File: src/rtl/autotype_sequencer.sv
// autotype_sequencer: scripted reset/key-press generator for retro-computer cores on boards
// without buttons or a keyboard. A small writable script of RESET pulses, single key presses
// and timed waits runs once on start (or automatically after reset when AUTOSTART=1).
//
// Ports:
//   clk_i          system (pixel) clock
//   n_reset_i      synchronous active-low reset
//   start_i        one-cycle pulse, run the script from entry 0 (ignored while busy)
//   abort_i        one-cycle pulse, stop and release all outputs (wins over start_i)
//   script_we_i    script write strobe, accepted in any state and during reset
//   script_addr_i  script write address
//   script_data_i  script entry {op[1:0], arg[ARG_W-1:0]}; op 00 END, 01 PRESS, 10 WAIT, 11 RESET
//   sys_n_reset_o  active-low reset to the target core
//   keys_o         one-hot key outputs, active high
//   busy_o         script executing
//   done_o         last run finished (held until start/abort; one-cycle pulse per pass in loop mode)
//
// Build option: define AUTOTYPE_LOOP_EN to loop the script forever instead of stopping in DONE.

module autotype_sequencer #(
    parameter int unsigned STEP_BITS  = 23,
    parameter int unsigned NUM_KEYS   = 8,
    parameter int unsigned ARG_W      = 6,
    parameter int unsigned SCRIPT_LEN = 16,
    parameter bit          AUTOSTART  = 1'b1,
    parameter string       INIT_FILE  = ""
) (
    input  logic                          clk_i,
    input  logic                          n_reset_i,
    input  logic                          start_i,
    input  logic                          abort_i,
    input  logic                          script_we_i,
    input  logic [$clog2(SCRIPT_LEN)-1:0] script_addr_i,
    input  logic [ARG_W+1:0]              script_data_i,
    output logic                          sys_n_reset_o,
    output logic [NUM_KEYS-1:0]           keys_o,
    output logic                          busy_o,
    output logic                          done_o
);

    localparam int unsigned AW = $clog2(SCRIPT_LEN);
    localparam logic [AW-1:0] LastPc = AW'(SCRIPT_LEN - 1);

    localparam logic [1:0] OpEnd   = 2'b00;
    localparam logic [1:0] OpPress = 2'b01;
    localparam logic [1:0] OpWait  = 2'b10;
    localparam logic [1:0] OpReset = 2'b11;

    typedef enum logic [2:0] {
        StIdle, StFetch, StPressHold, StPressGap, StWait, StRst, StDone
    } state_e;

    logic [ARG_W+1:0]     mem_q [SCRIPT_LEN];
    state_e               state_q;
    logic [AW-1:0]        pc_q;
    logic [STEP_BITS-1:0] pre_q;
    logic [ARG_W-1:0]     steps_q;    // steps left in the current WAIT/RST entry
    logic                 first_q;    // first cycle after reset release
    logic                 sys_n_reset_q;
    logic [NUM_KEYS-1:0]  keys_q;
    logic                 busy_q;
    logic                 done_q;

    logic [1:0]           op;
    logic [ARG_W-1:0]     arg;
    logic [NUM_KEYS-1:0]  key_onehot;
    logic                 step_end;
    logic                 entry_done;
    logic                 run_end;

    // Power-up contents: all END.
    initial begin
        for (int i = 0; i < int'(SCRIPT_LEN); i++) mem_q[i] = '0;
    end

    // Write port is independent of reset and FSM state. A write to the entry being fetched
    // lands at the decode edge, so that decode still sees the old entry.
    always_ff @(posedge clk_i) begin
        if (script_we_i) mem_q[script_addr_i] <= script_data_i;
    end

    assign op       = mem_q[pc_q][ARG_W+1:ARG_W];
    assign arg      = mem_q[pc_q][ARG_W-1:0];
    assign step_end = &pre_q;

    // Out-of-range key index decodes to all zeros.
    always_comb begin
        key_onehot = '0;
        for (int k = 0; k < int'(NUM_KEYS); k++) begin
            if (arg == ARG_W'(k)) key_onehot[k] = 1'b1;
        end
    end

    always_comb begin
        entry_done = 1'b0;
        run_end    = 1'b0;
        case (state_q)
            StFetch: begin
                run_end    = (op == OpEnd);
                entry_done = (op == OpWait) && (arg == '0);
            end
            StPressGap:    entry_done = step_end;
            StWait, StRst: entry_done = step_end && (steps_q == ARG_W'(1));
            default: ;
        endcase
    end

    always_ff @(posedge clk_i) begin
        if (!n_reset_i) begin
            state_q       <= StIdle;
            pc_q          <= '0;
            pre_q         <= '0;
            steps_q       <= '0;
            first_q       <= 1'b1;
            sys_n_reset_q <= 1'b0;
            keys_q        <= '0;
            busy_q        <= 1'b0;
            done_q        <= 1'b0;
        end else if (abort_i) begin
            state_q       <= StIdle;
            pc_q          <= '0;
            pre_q         <= '0;
            first_q       <= 1'b0;
            sys_n_reset_q <= 1'b1;
            keys_q        <= '0;
            busy_q        <= 1'b0;
            done_q        <= 1'b0;
        end else begin
            first_q       <= 1'b0;
            pre_q         <= pre_q + STEP_BITS'(1);
            sys_n_reset_q <= 1'b1;
`ifdef AUTOTYPE_LOOP_EN
            done_q        <= 1'b0;
`endif
            case (state_q)
                StIdle, StDone: begin
                    if (start_i || (state_q == StIdle && AUTOSTART && first_q)) begin
                        state_q <= StFetch;
                        pc_q    <= '0;
                        busy_q  <= 1'b1;
                        done_q  <= 1'b0;
                    end
                end
                StFetch: begin
                    pre_q <= '0;
                    unique case (op)
                        OpPress: begin
                            keys_q  <= key_onehot;
                            state_q <= StPressHold;
                        end
                        OpWait: begin
                            steps_q <= arg;
                            if (arg != '0) state_q <= StWait;
                        end
                        OpReset: begin
                            steps_q       <= (arg == '0) ? ARG_W'(1) : arg;
                            sys_n_reset_q <= 1'b0;
                            state_q       <= StRst;
                        end
                        default: ;
                    endcase
                end
                StPressHold: begin
                    if (step_end) begin
                        keys_q  <= '0;
                        state_q <= StPressGap;
                    end
                end
                StPressGap: ;
                StWait: begin
                    if (step_end) steps_q <= steps_q - ARG_W'(1);
                end
                StRst: begin
                    if (step_end) steps_q <= steps_q - ARG_W'(1);
                    if (!(step_end && steps_q == ARG_W'(1))) sys_n_reset_q <= 1'b0;
                end
                default: state_q <= StIdle;
            endcase

            // Entry complete: advance, or finish after END / the last entry (pc never wraps
            // in one-shot mode).
            if (run_end || entry_done) begin
                if (run_end || pc_q == LastPc) begin
                    pc_q    <= '0;
                    done_q  <= 1'b1;
`ifdef AUTOTYPE_LOOP_EN
                    state_q <= StFetch;
`else
                    state_q <= StDone;
                    busy_q  <= 1'b0;
`endif
                end else begin
                    pc_q    <= pc_q + AW'(1);
                    state_q <= StFetch;
                end
            end
        end
    end

    assign sys_n_reset_o = sys_n_reset_q;
    assign keys_o        = keys_q;
    assign busy_o        = busy_q;
    assign done_o        = done_q;

endmodule
File: config.mk
export PLATFORM = ihp-sg13g2
export DESIGN_NAME = autotype_sequencer
export DESIGN_NICKNAME = d
export VERILOG_FILES = /design/src/rtl/autotype_sequencer.sv
export SDC_FILE = /design/constraint.sdc
export NUM_CORES = 1
export LEC_CHECK = 0
export ABC_CLOCK_PERIOD_IN_PS = 5400
export BUFFER_PORTS_ARGS = -buffer_cell sg13g2_buf_1
export CORE_MARGIN = 20
export CORE_UTILIZATION = 40
export CTS_BUF_LIST = sg13g2_buf_4
export DETAILED_ROUTE_END_ITERATION = 6
export GPL_ROUTABILITY_DRIVEN = 0
export PLACE_DENSITY = 0.6
export SLEW_MARGIN = 15
export SYNTH_ARGS = -nofsm -noshare
export SYNTH_HDL_FRONTEND = slang
export SYNTH_SLANG_ARGS = --single-unit
export TNS_END_PERCENT = 100
File: constraint.sdc
create_clock -name clk_i -period 5.4 [get_ports clk_i]
set_clock_uncertainty 0.2 [all_clocks]
set_input_delay 0.27 -clock clk_i [delete_from_list [all_inputs] [get_ports clk_i]]
set_output_delay 0.27 -clock clk_i [all_outputs]
set_load 0.02 [all_outputs]
### After elaboration in Yosys (flattened, before gate mapping)

Memory sizes are Yosys's and may differ from the RTL's. A register that Yosys moved wholly into a read port is not among the register bits.
Index checks and enable logic that the tools add are counted.

| operators by class | value |
|---|---|
| reductions and logical operators | 24 |
| bitwise gates (word level) | 2 |
| equality and inequality tests | 27 |
| muxes and demuxes | 45 |
| $add $sub $neg | 3 |

Operators with widths:

| cell | number |
|---|---|
| $eq 6x3->1 const B | 4 |
| $mux 4 | 6 |
| $pmux 6 s2 | 2 |
| $add 23x1->23 const B | 1 |
| $mux 1 | 23 |
| $reduce_and 23->1 | 1 |
| $mux 8 | 2 |
| $pmux 8 s2 | 1 |
| $mux 3 | 5 |
| $eq 6x1->1 const B | 2 |
| $eq 6x2->1 const B | 2 |
| $mux 6 | 2 |
| $pmux 3 s4 | 1 |
| $eq 3x3->1 const B | 3 |
| $ne 3x3->1 const B | 3 |
| $pmux 3 s3 | 1 |
| $reduce_bool 2->1 | 4 |
| $eq 3x2->1 const B | 2 |
| $logic_not 6->1 | 1 |
| $reduce_bool 6->1 | 1 |
| $reduce_or 2->1 | 3 |
| $reduce_or 3->1 | 2 |
| $sub 6x1->6 const B | 1 |
| $ne 5x5->1 const B | 1 |
| other kinds (19) | 27 |

| storage, ports and cells | value |
|---|---|
| memories | 1 |
| register bits | 48 |
| memory bits (writable) | 128 |

Memory list:

| memory | depth | width | rd ports | clocked after Yosys merged registers in | write ports | RTL line | RTL |
|---|---|---|---|---|---|---|---|
| mem_q | 16 | 8 | 1 | 1 | 1 | 53 | `logic [ARG_W+1:0] mem_q [SCRIPT_LEN];` |

### Longest topological paths before layout

Gate-level depths: netlist of run 1.

| depth | value |
|---|---|
| depth in word-level cells | 8 |
| gate-level depth with buffers | 12 |
| depth with buffers taken out | 8 |

### Worst setup path after synthesis of run 1

No wires, ideal clock.

| path | value |
|---|---|
| path kind | register to register |
| start point | register (tool-made name) |
| end point | register (tool-made name) |
| library setup time | 0.128 ns |
| slack | 3.567 ns |
| buffers on the path | 4 |
| clock period less this slack | 1.833 ns |
| data required time | 5.072 ns |
| cell stages (with the launch flop) | 11 |
| arrival time | 1.505 ns |
| cells stage by stage | dfrbpq_1 buf_16 buf_16 buf_16 mux4_1 a221oi_1 buf_4 nand4_1 o21ai_1 nand4_1 o21ai_1 |

==> flow_summary.json, run 1 <==
{
  "synthCells": 723,
  "tritoncts": "done",
  "dieHeight_um": 241,
  "clkSlewWorstSetupHoldPaths_ns": 0.05,
  "arrival_ns": 2.83,
  "antenna_found_initial": 0,
  "dieArea_um2": 57900,
  "antenna_left": 0,
  "place_area_um2": 17100,
  "cts_buffers": 49,
  "netlist_area_um2": 16100,
  "final_area_um2": 18000,
  "hold_violations": 0,
  "vias": 5635,
  "tightest_slew_ns": 1.19,
  "ir_drop_uv": 2690,
  "pre_cts_ws_ns": 2.63,
  "critPathKind": "reg -> reg",
  "fillCellCount": 2286,
  "worstSkewPairLatency_ns": 0.39,
  "critPathLaunchType": "register",
  "core.rowCount": 52,
  "worstPathMaxFanout": 7,
  "grt_max_degree": 17,
  "multiInputGateArea_um2": 6410,
  "powerDensity_nw_per_um2": 174,
  "crit_path_end": "pc_q[2]",
  "wl_metal3_um": 12800,
  "routedWlPerCell_um": 27.2,
  "clock-sinks": 180,
  "htreeDepth": 5,
  "finalPower_mw": 3.13,
  "endpoint_kind": "register",
  "die_x_um": 241,
  "violations": "max-fanout violations",
  "cp.required_ns": 5.46,
  "setup_viol": 0,
  "fin_ws_ns": 2.63,
  "whs_ns": 0.0366,
  "ys_types": 34,
  "hpwlAfterDp_um": 18600,
  "route.detailed.drc": 0,
  "nets": 979,
  "io_buffers": 27,
  "grt_setup_unrepaired": "false",
  "grt_overflow": 0,
  "mostFrequentLayoutCells": "180 x dfrbpq_1, 180 x tiehi, 139 x mux2_1",
  "dr.pass1.iters": 4,
  "num_antenna_cells": 0,
  "synth_warnings": 1,
  "wl_metal2_um": 13300,
  "drive_gt1_share_pct": 5.66,
  "synthFlopType": "dfrbpq_1",
  "syn_area_per_cell_um2": 22.3,
  "seq_area_um2": 8820,
  "grt_pass1_wl_um": 41300,
  "core-area_um2": 39300,
  "fin_crit_ns": 2.77,
  "first_iter_violations": 210,
  "start_util_pct": 40.9,
  "r2r_slack_ns": 2.63,
  "drv_fanout": 1,
  "tap_cells": 0,
  "hold_start": "abort_i",
  "tns_ns": 0,
  "hold_path.class": "in -> reg",
  "grt_util_all_layers_pct": 6.19,
  "pin_count": 28,
  "r2r_cells": 10,
  "cts.path.max_buffers": 3,
  "maxSlewHeadroom_pct": 52.7,
  "wl_metal4_um": 289,
  "status": "finished, violations left",
  "vias_per_cell": 5.80,
  "max_freq_ghz": 0.361,
  "yosys_register_bits": 180,
  "ys_seq_area_share_pct": 54.8,
  "timing.rr.end": "pc_q[2]",
  "cts_root_buf": "buf_4",
  "maxSlewViolCount": 0,
  "leakage_nw": 1410,
  "fin_crit_sh_pct": 51.3,
  "grt_pass1_vias": 6092,
  "cap_violations": 0,
  "areaGrowthSynthToFinish_pct": 11.8,
  "drt-total-wl_um": 26400
}
==> cells by family (layout without fill, tap and decap cells) <==
logic type	Yosys count	after routing	share of synthesized area, %
other cells	1	180	0.0451
flops	180	180	54.8
compound gates	67	67	4.14
mux	169	169	22.8
simple gates	201	201	10.8
xor+xnor	23	23	2.07
buf+inv	82	152	5.40
==> synthesized netlist by cell type, types with 4 or more instances <==
cell        n  share of area, %
a21oi_1     9              0.51
a221oi_1    6              0.54
a22oi_1     9              0.61
and2_1      9              0.51
buf_1      46               2.1
buf_16      4               1.1
buf_2       4              0.23
buf_4       4              0.36
buf_8       7               1.0
dfrbpq_1  180                55
inv_1      16              0.54
mux2_1    139                16
mux4_1     30               7.1
nand2_1    37               1.7
nand2b_1   11              0.62
nand3_1    25               1.4
nand4_1    10              0.68
nor2_1     59               2.7
nor2b_1    12              0.68
nor3_1     13              0.73
nor4_1      8              0.54
o21ai_1    40               2.3
xnor2_1    10              0.90
xor2_1     13               1.2
==> per-stage QoR <==
stage / utilization (%) / instances
after floorplan: - / 902
after global placement: 43.5 / 904
after detailed placement: 43.5 / 904
after CTS: 45.8 / 972
after global routing: 45.8 / 972
final: 45.8 / 972
==> worst min path at each step <==
stage          cells past startpoint  slack (ns)          to
2_1_floorplan                      1        0.08    pre_q[0]
3_3_place_gp                       2        0.09   keys_o[4]
3_5_place_dp                       2        0.09   keys_o[5]
4_1_cts                            4       0.009  steps_q[1]
5_1_grt                            4       0.003      busy_o
6_report                           4        0.04      busy_o
==> repair_timing <==
item	CTS	global route
hold endpoints to repair	15	0
setup buffers	0	0
hold buffers	7	0
resized for setup	0	0
==> worst max-delay path, cell delays in order (launching register included) <==
cell	delay, ns
dfrbpq_1	0.27
buf_1	0.30
buf_1	0.29
mux4_1	0.29
nor2b_1	0.06
nor4_1	0.06
a221oi_1	0.32
nand4_1	0.26
o21ai_1	0.30
nand4_1	0.22
o21ai_1	0.07
==> flip-flops by register name (all words and copies together) (netlist names), named ones only <==
name / count
done_o: 1
pre_q: 23
pc_q: 4
keys_o: 8
state_q: 3
busy_o: 1
first_q: 1
steps_q: 6
mem_q: 128
sys_n_reset_o: 1
==> where the power goes <==
part | switching, mW | total, mW | internal, mW
combinational | 0.123 | 0.306 | 0.183
sequential | 0.0766 | 2.16 | 2.08
clock | 0.327 | 0.668 | 0.339
==> layout make-up <==
cell class | count | share of cell area, %
Timing Repair Buffer | 74 | 3.34
Sequential cell | 180 | 49.0
Inverter | 17 | 0.524
Tie cell | 180 | 7.26
Clock buffer | 49 | 3.95
Multi-Input combinational cell | 460 | 35.6
Clock inverter | 12 | 0.363
==> metal layers <==
metal   track usage (%)  part of all wire, %  vias to the layer above
Metal2             14.2                   50                     2548
Metal5                0                    0                        -
Metal3             10.9                   49                       53
Metal1                -                    -                     3034
Metal4                0                  1.1                        0
No activity file was read; power rests on OpenSTA's default activity.
==> inputs of run 2 (changes only) <==
- ABC_AREA: default -> 1
- ABC_CLOCK_PERIOD_IN_PS: 5400 -> 2800
- clock period: 5.4 -> 2.8 ns (I/O delays scaled with it)
==> run 2 against run 1 <==
Effect of this change:
- the flow still finishes with violations (max-fanout violations)
- register-to-register slack got worse by 2.4 ns
- non-clock buffer count increased by 73
- power increased by 99%
- synthesized cell count increased by 48%
- sequential power increased by 92%
- final cell count increased by 43%
- worst hold slack improved by 0.054 ns
- critical path depth increased by 9
- maximum frequency increased by 7.8%
- worst setup slack got worse by 2.4 ns
- routed wire length increased by 16%
- first-iteration DRC count increased by 63%
==> flow_summary.json, run 2 <==
{
  "netlist_area_um2": 16100,
  "cts.path.max_buffers": 3,
  "tritoncts": "done",
  "route.detailed.drc": 0,
  "largest_reg_flops": 128,
  "ir_drop_uv": 5120,
  "endpoint_kind": "register",
  "mostFrequentLayoutCells": "189 x nand2_1, 180 x dfrbpq_1, 180 x tiehi",
  "synth_warnings": 1,
  "tap_cells": 0,
  "yosys.area.top_type": "dfrbpq_1",
  "io_buffers": 27,
  "areaGrowthSynthToFinish_pct": 17.7,
  "hpwlAfterDp_um": 23300,
  "grt_max_degree": 17,
  "crit_chain": "buf_1 -> buf_1 -> buf_2 -> buf_2 -> a21oi_1 -> o21ai_1 -> nand3_1 -> nand3_1 -> nand2_1 -> inv_1 -> nand2_1 -> nor2_1 -> a21oi_1 -> nor2b_1 -> nand2_2 -> buf_1 -> and2_1 -> nand2_1 -> a21oi_1",
  "max_freq_ghz": 0.389,
  "grt_setup_unrepaired": "false",
  "dieHeight_um": 241,
  "critPathKind": "reg -> reg",
  "tightest_slew_ns": 0.412,
  "cp_slowest_cell": "dfrbpq_1",
  "maxSlewHeadroom_pct": 83.5,
  "crit_buf_inv": 6,
  "antenna_found_initial": 0,
  "fin_crit_sh_pct": 91.7,
  "synthCells": 1071,
  "setup_viol": 0,
  "drv_fanout": 1,
  "grt_pass1_wl_um": 48500,
  "wl_metal4_um": 877,
  "hold_violations": 0,
  "tns_ns": 0,
  "wl_metal3_um": 13300,
  "dieArea_um2": 58000,
  "yosys_register_bits": 180,
  "antenna_left": 0,
  "critPathTopFamily": "simple AND/OR/NAND/NOR gates",
  "num_antenna_cells": 0,
  "cpPeakStageDelay_ns": 0.24,
  "worstSkewPairLatency_ns": 0.40,
  "wl_metal2_um": 16400,
  "stdcell_count": 1394,
  "ys_types": 32,
  "synthFlopType": "dfrbpq_1",
  "synthTopCellsByCount": "189 x nand2_1, 180 x dfrbpq_1, 177 x o21ai_1",
  "top_register": "mem_q",
  "htreeDepth": 5,
  "first_iter_violations": 343,
  "vias": 7627,
  "critPathLaunchType": "register",
  "arrival_ns": 2.63,
  "grt_util_all_layers_pct": 7.10,
  "core.rowCount": 52,
  "pre_cts_ws_ns": 0.189,
  "pin_count": 28,
  "hold_path.class": "reg -> reg",
  "powerDensity_nw_per_um2": 328,
  "grt_overflow": 0,
  "die_x_um": 241,
  "drt-total-wl_um": 30600,
  "start_util_pct": 40.9,
  "clock-sinks": 180,
  "cts_root_buf": "buf_4",
  "drive_gt1_share_pct": 5.60,
  "dr.pass1.iters": 4,
  "nets": 1401,
  "cp.required_ns": 2.86,
  "cap_violations": 0,
  "status": "finished, violations left",
  "dp_cells": 1305,
  "vias_per_cell": 5.47,
  "leakage_nw": 1340,
  "grt_pass1_vias": 7694,
  "synth_top_area_share_pct": 54.6,
  "routedWlPerCell_um": 21.9,
  "ys_seq_area_share_pct": 54.6,
  "maxSlewViolCount": 0,
  "post_synth_main_area_contributors": "dfrbpq_1 55%, o21ai_1 9.9%, nand2_1 8.5%",
  "yosysMostFrequentCell": "nand2_1",
  "r2r_slack_ns": 0.23,
  "core-area_um2": 39400,
  "syn_area_per_cell_um2": 15.1,
  "fin_crit_ns": 2.57,
  "final_common_cell": "nand2_1",
  "fin_ws_ns": 0.232,
  "violations": "max-fanout violations",
  "clkSlewWorstSetupHoldPaths_ns": 0.05,
  "cts_buffers": 49,
  "worstPathMaxFanout": 8
}
## run 2: cells by family after synthesis
| family | share of synthesized area (%) |
|---|---|
| and+or+nand+nor | 21.9 |
| AOI/OAI and AO/OA | 16.1 |
| DFF | 54.6 |
| buffers and inverters | 7.20 |
| xor gates and xnor gates | 0.180 |
| other | 0.0450 |
## run 2: final timing paths
check                                  start      endpoint  depth (start not counted)
worst min register to register  mem_q[10][5]  mem_q[10][5]                          2
worst max register to register      register       pc_q[3]                         19
worst min-delay path            mem_q[10][5]  mem_q[10][5]                          2
worst max-delay path                register       pc_q[3]                         19
## run 2: layer usage
metal	vias up	track usage (%)	share of wire, %
Metal1	4113	-	-
Metal2	3388	18.0	54
Metal3	126	11.1	43
Metal4	0	0	2.9
Metal5	-	0	0
## run 2: worst reg2reg max path, stage by stage (launching register included)
cell      delay (ns)
dfrbpq_1        0.24
buf_1           0.16
buf_1           0.14
buf_2           0.14
buf_2           0.14
a21oi_1         0.08
o21ai_1         0.04
nand3_1         0.10
nand3_1         0.07
nand2_1         0.12
inv_1           0.09
nand2_1         0.08
nor2_1          0.14
a21oi_1         0.09
nor2b_1         0.10
nand2_2         0.08
buf_1           0.15
and2_1          0.12
nand2_1         0.08
a21oi_1         0.07
## run 2: cell type report
type	count	area [µm²]
repair buffers	147	1340
clock inverters	12	65.3
flip-flops and latches	180	8820
clock buffers	49	711
multi-input cells	716	6160
fillers	2410	20400
tie cells	180	1310
inverters	110	602
## run 2: stage by stage
| stage | power [mW] | instance area, µm² | hold slack [ns] | util [%] |
|---|---|---|---|---|
| after floorplan | 4.74 | 17400 | 0.0394 | - |
| after global placement | 4.92 | 17800 | 0.0759 | 45.0 |
| after detailed placement | 4.94 | 17800 | 0.0792 | 45.0 |
| after CTS | 6.26 | 19000 | 0.0645 | 48.1 |
| after global routing | 6.51 | 19000 | 0.0531 | 48.2 |
| final | 6.23 | 19000 | 0.0908 | 48.2 |
## run 2: report_power, final
part / internal (mW) / switching (mW)
clock: 0.654 / 0.640
sequential: 4.01 / 0.143
combinational: 0.312 / 0.472
total: 4.97 / 1.25
## run 2: what timing repair did
item | 4_1_cts | 5_1_grt
endpoints found under the hold margin | 94 | 0
gates resized for setup | 0 | 5
endpoints found under the setup margin | 0 | 16
hold buffers | 28 | 0
setup buffers | 0 | 0
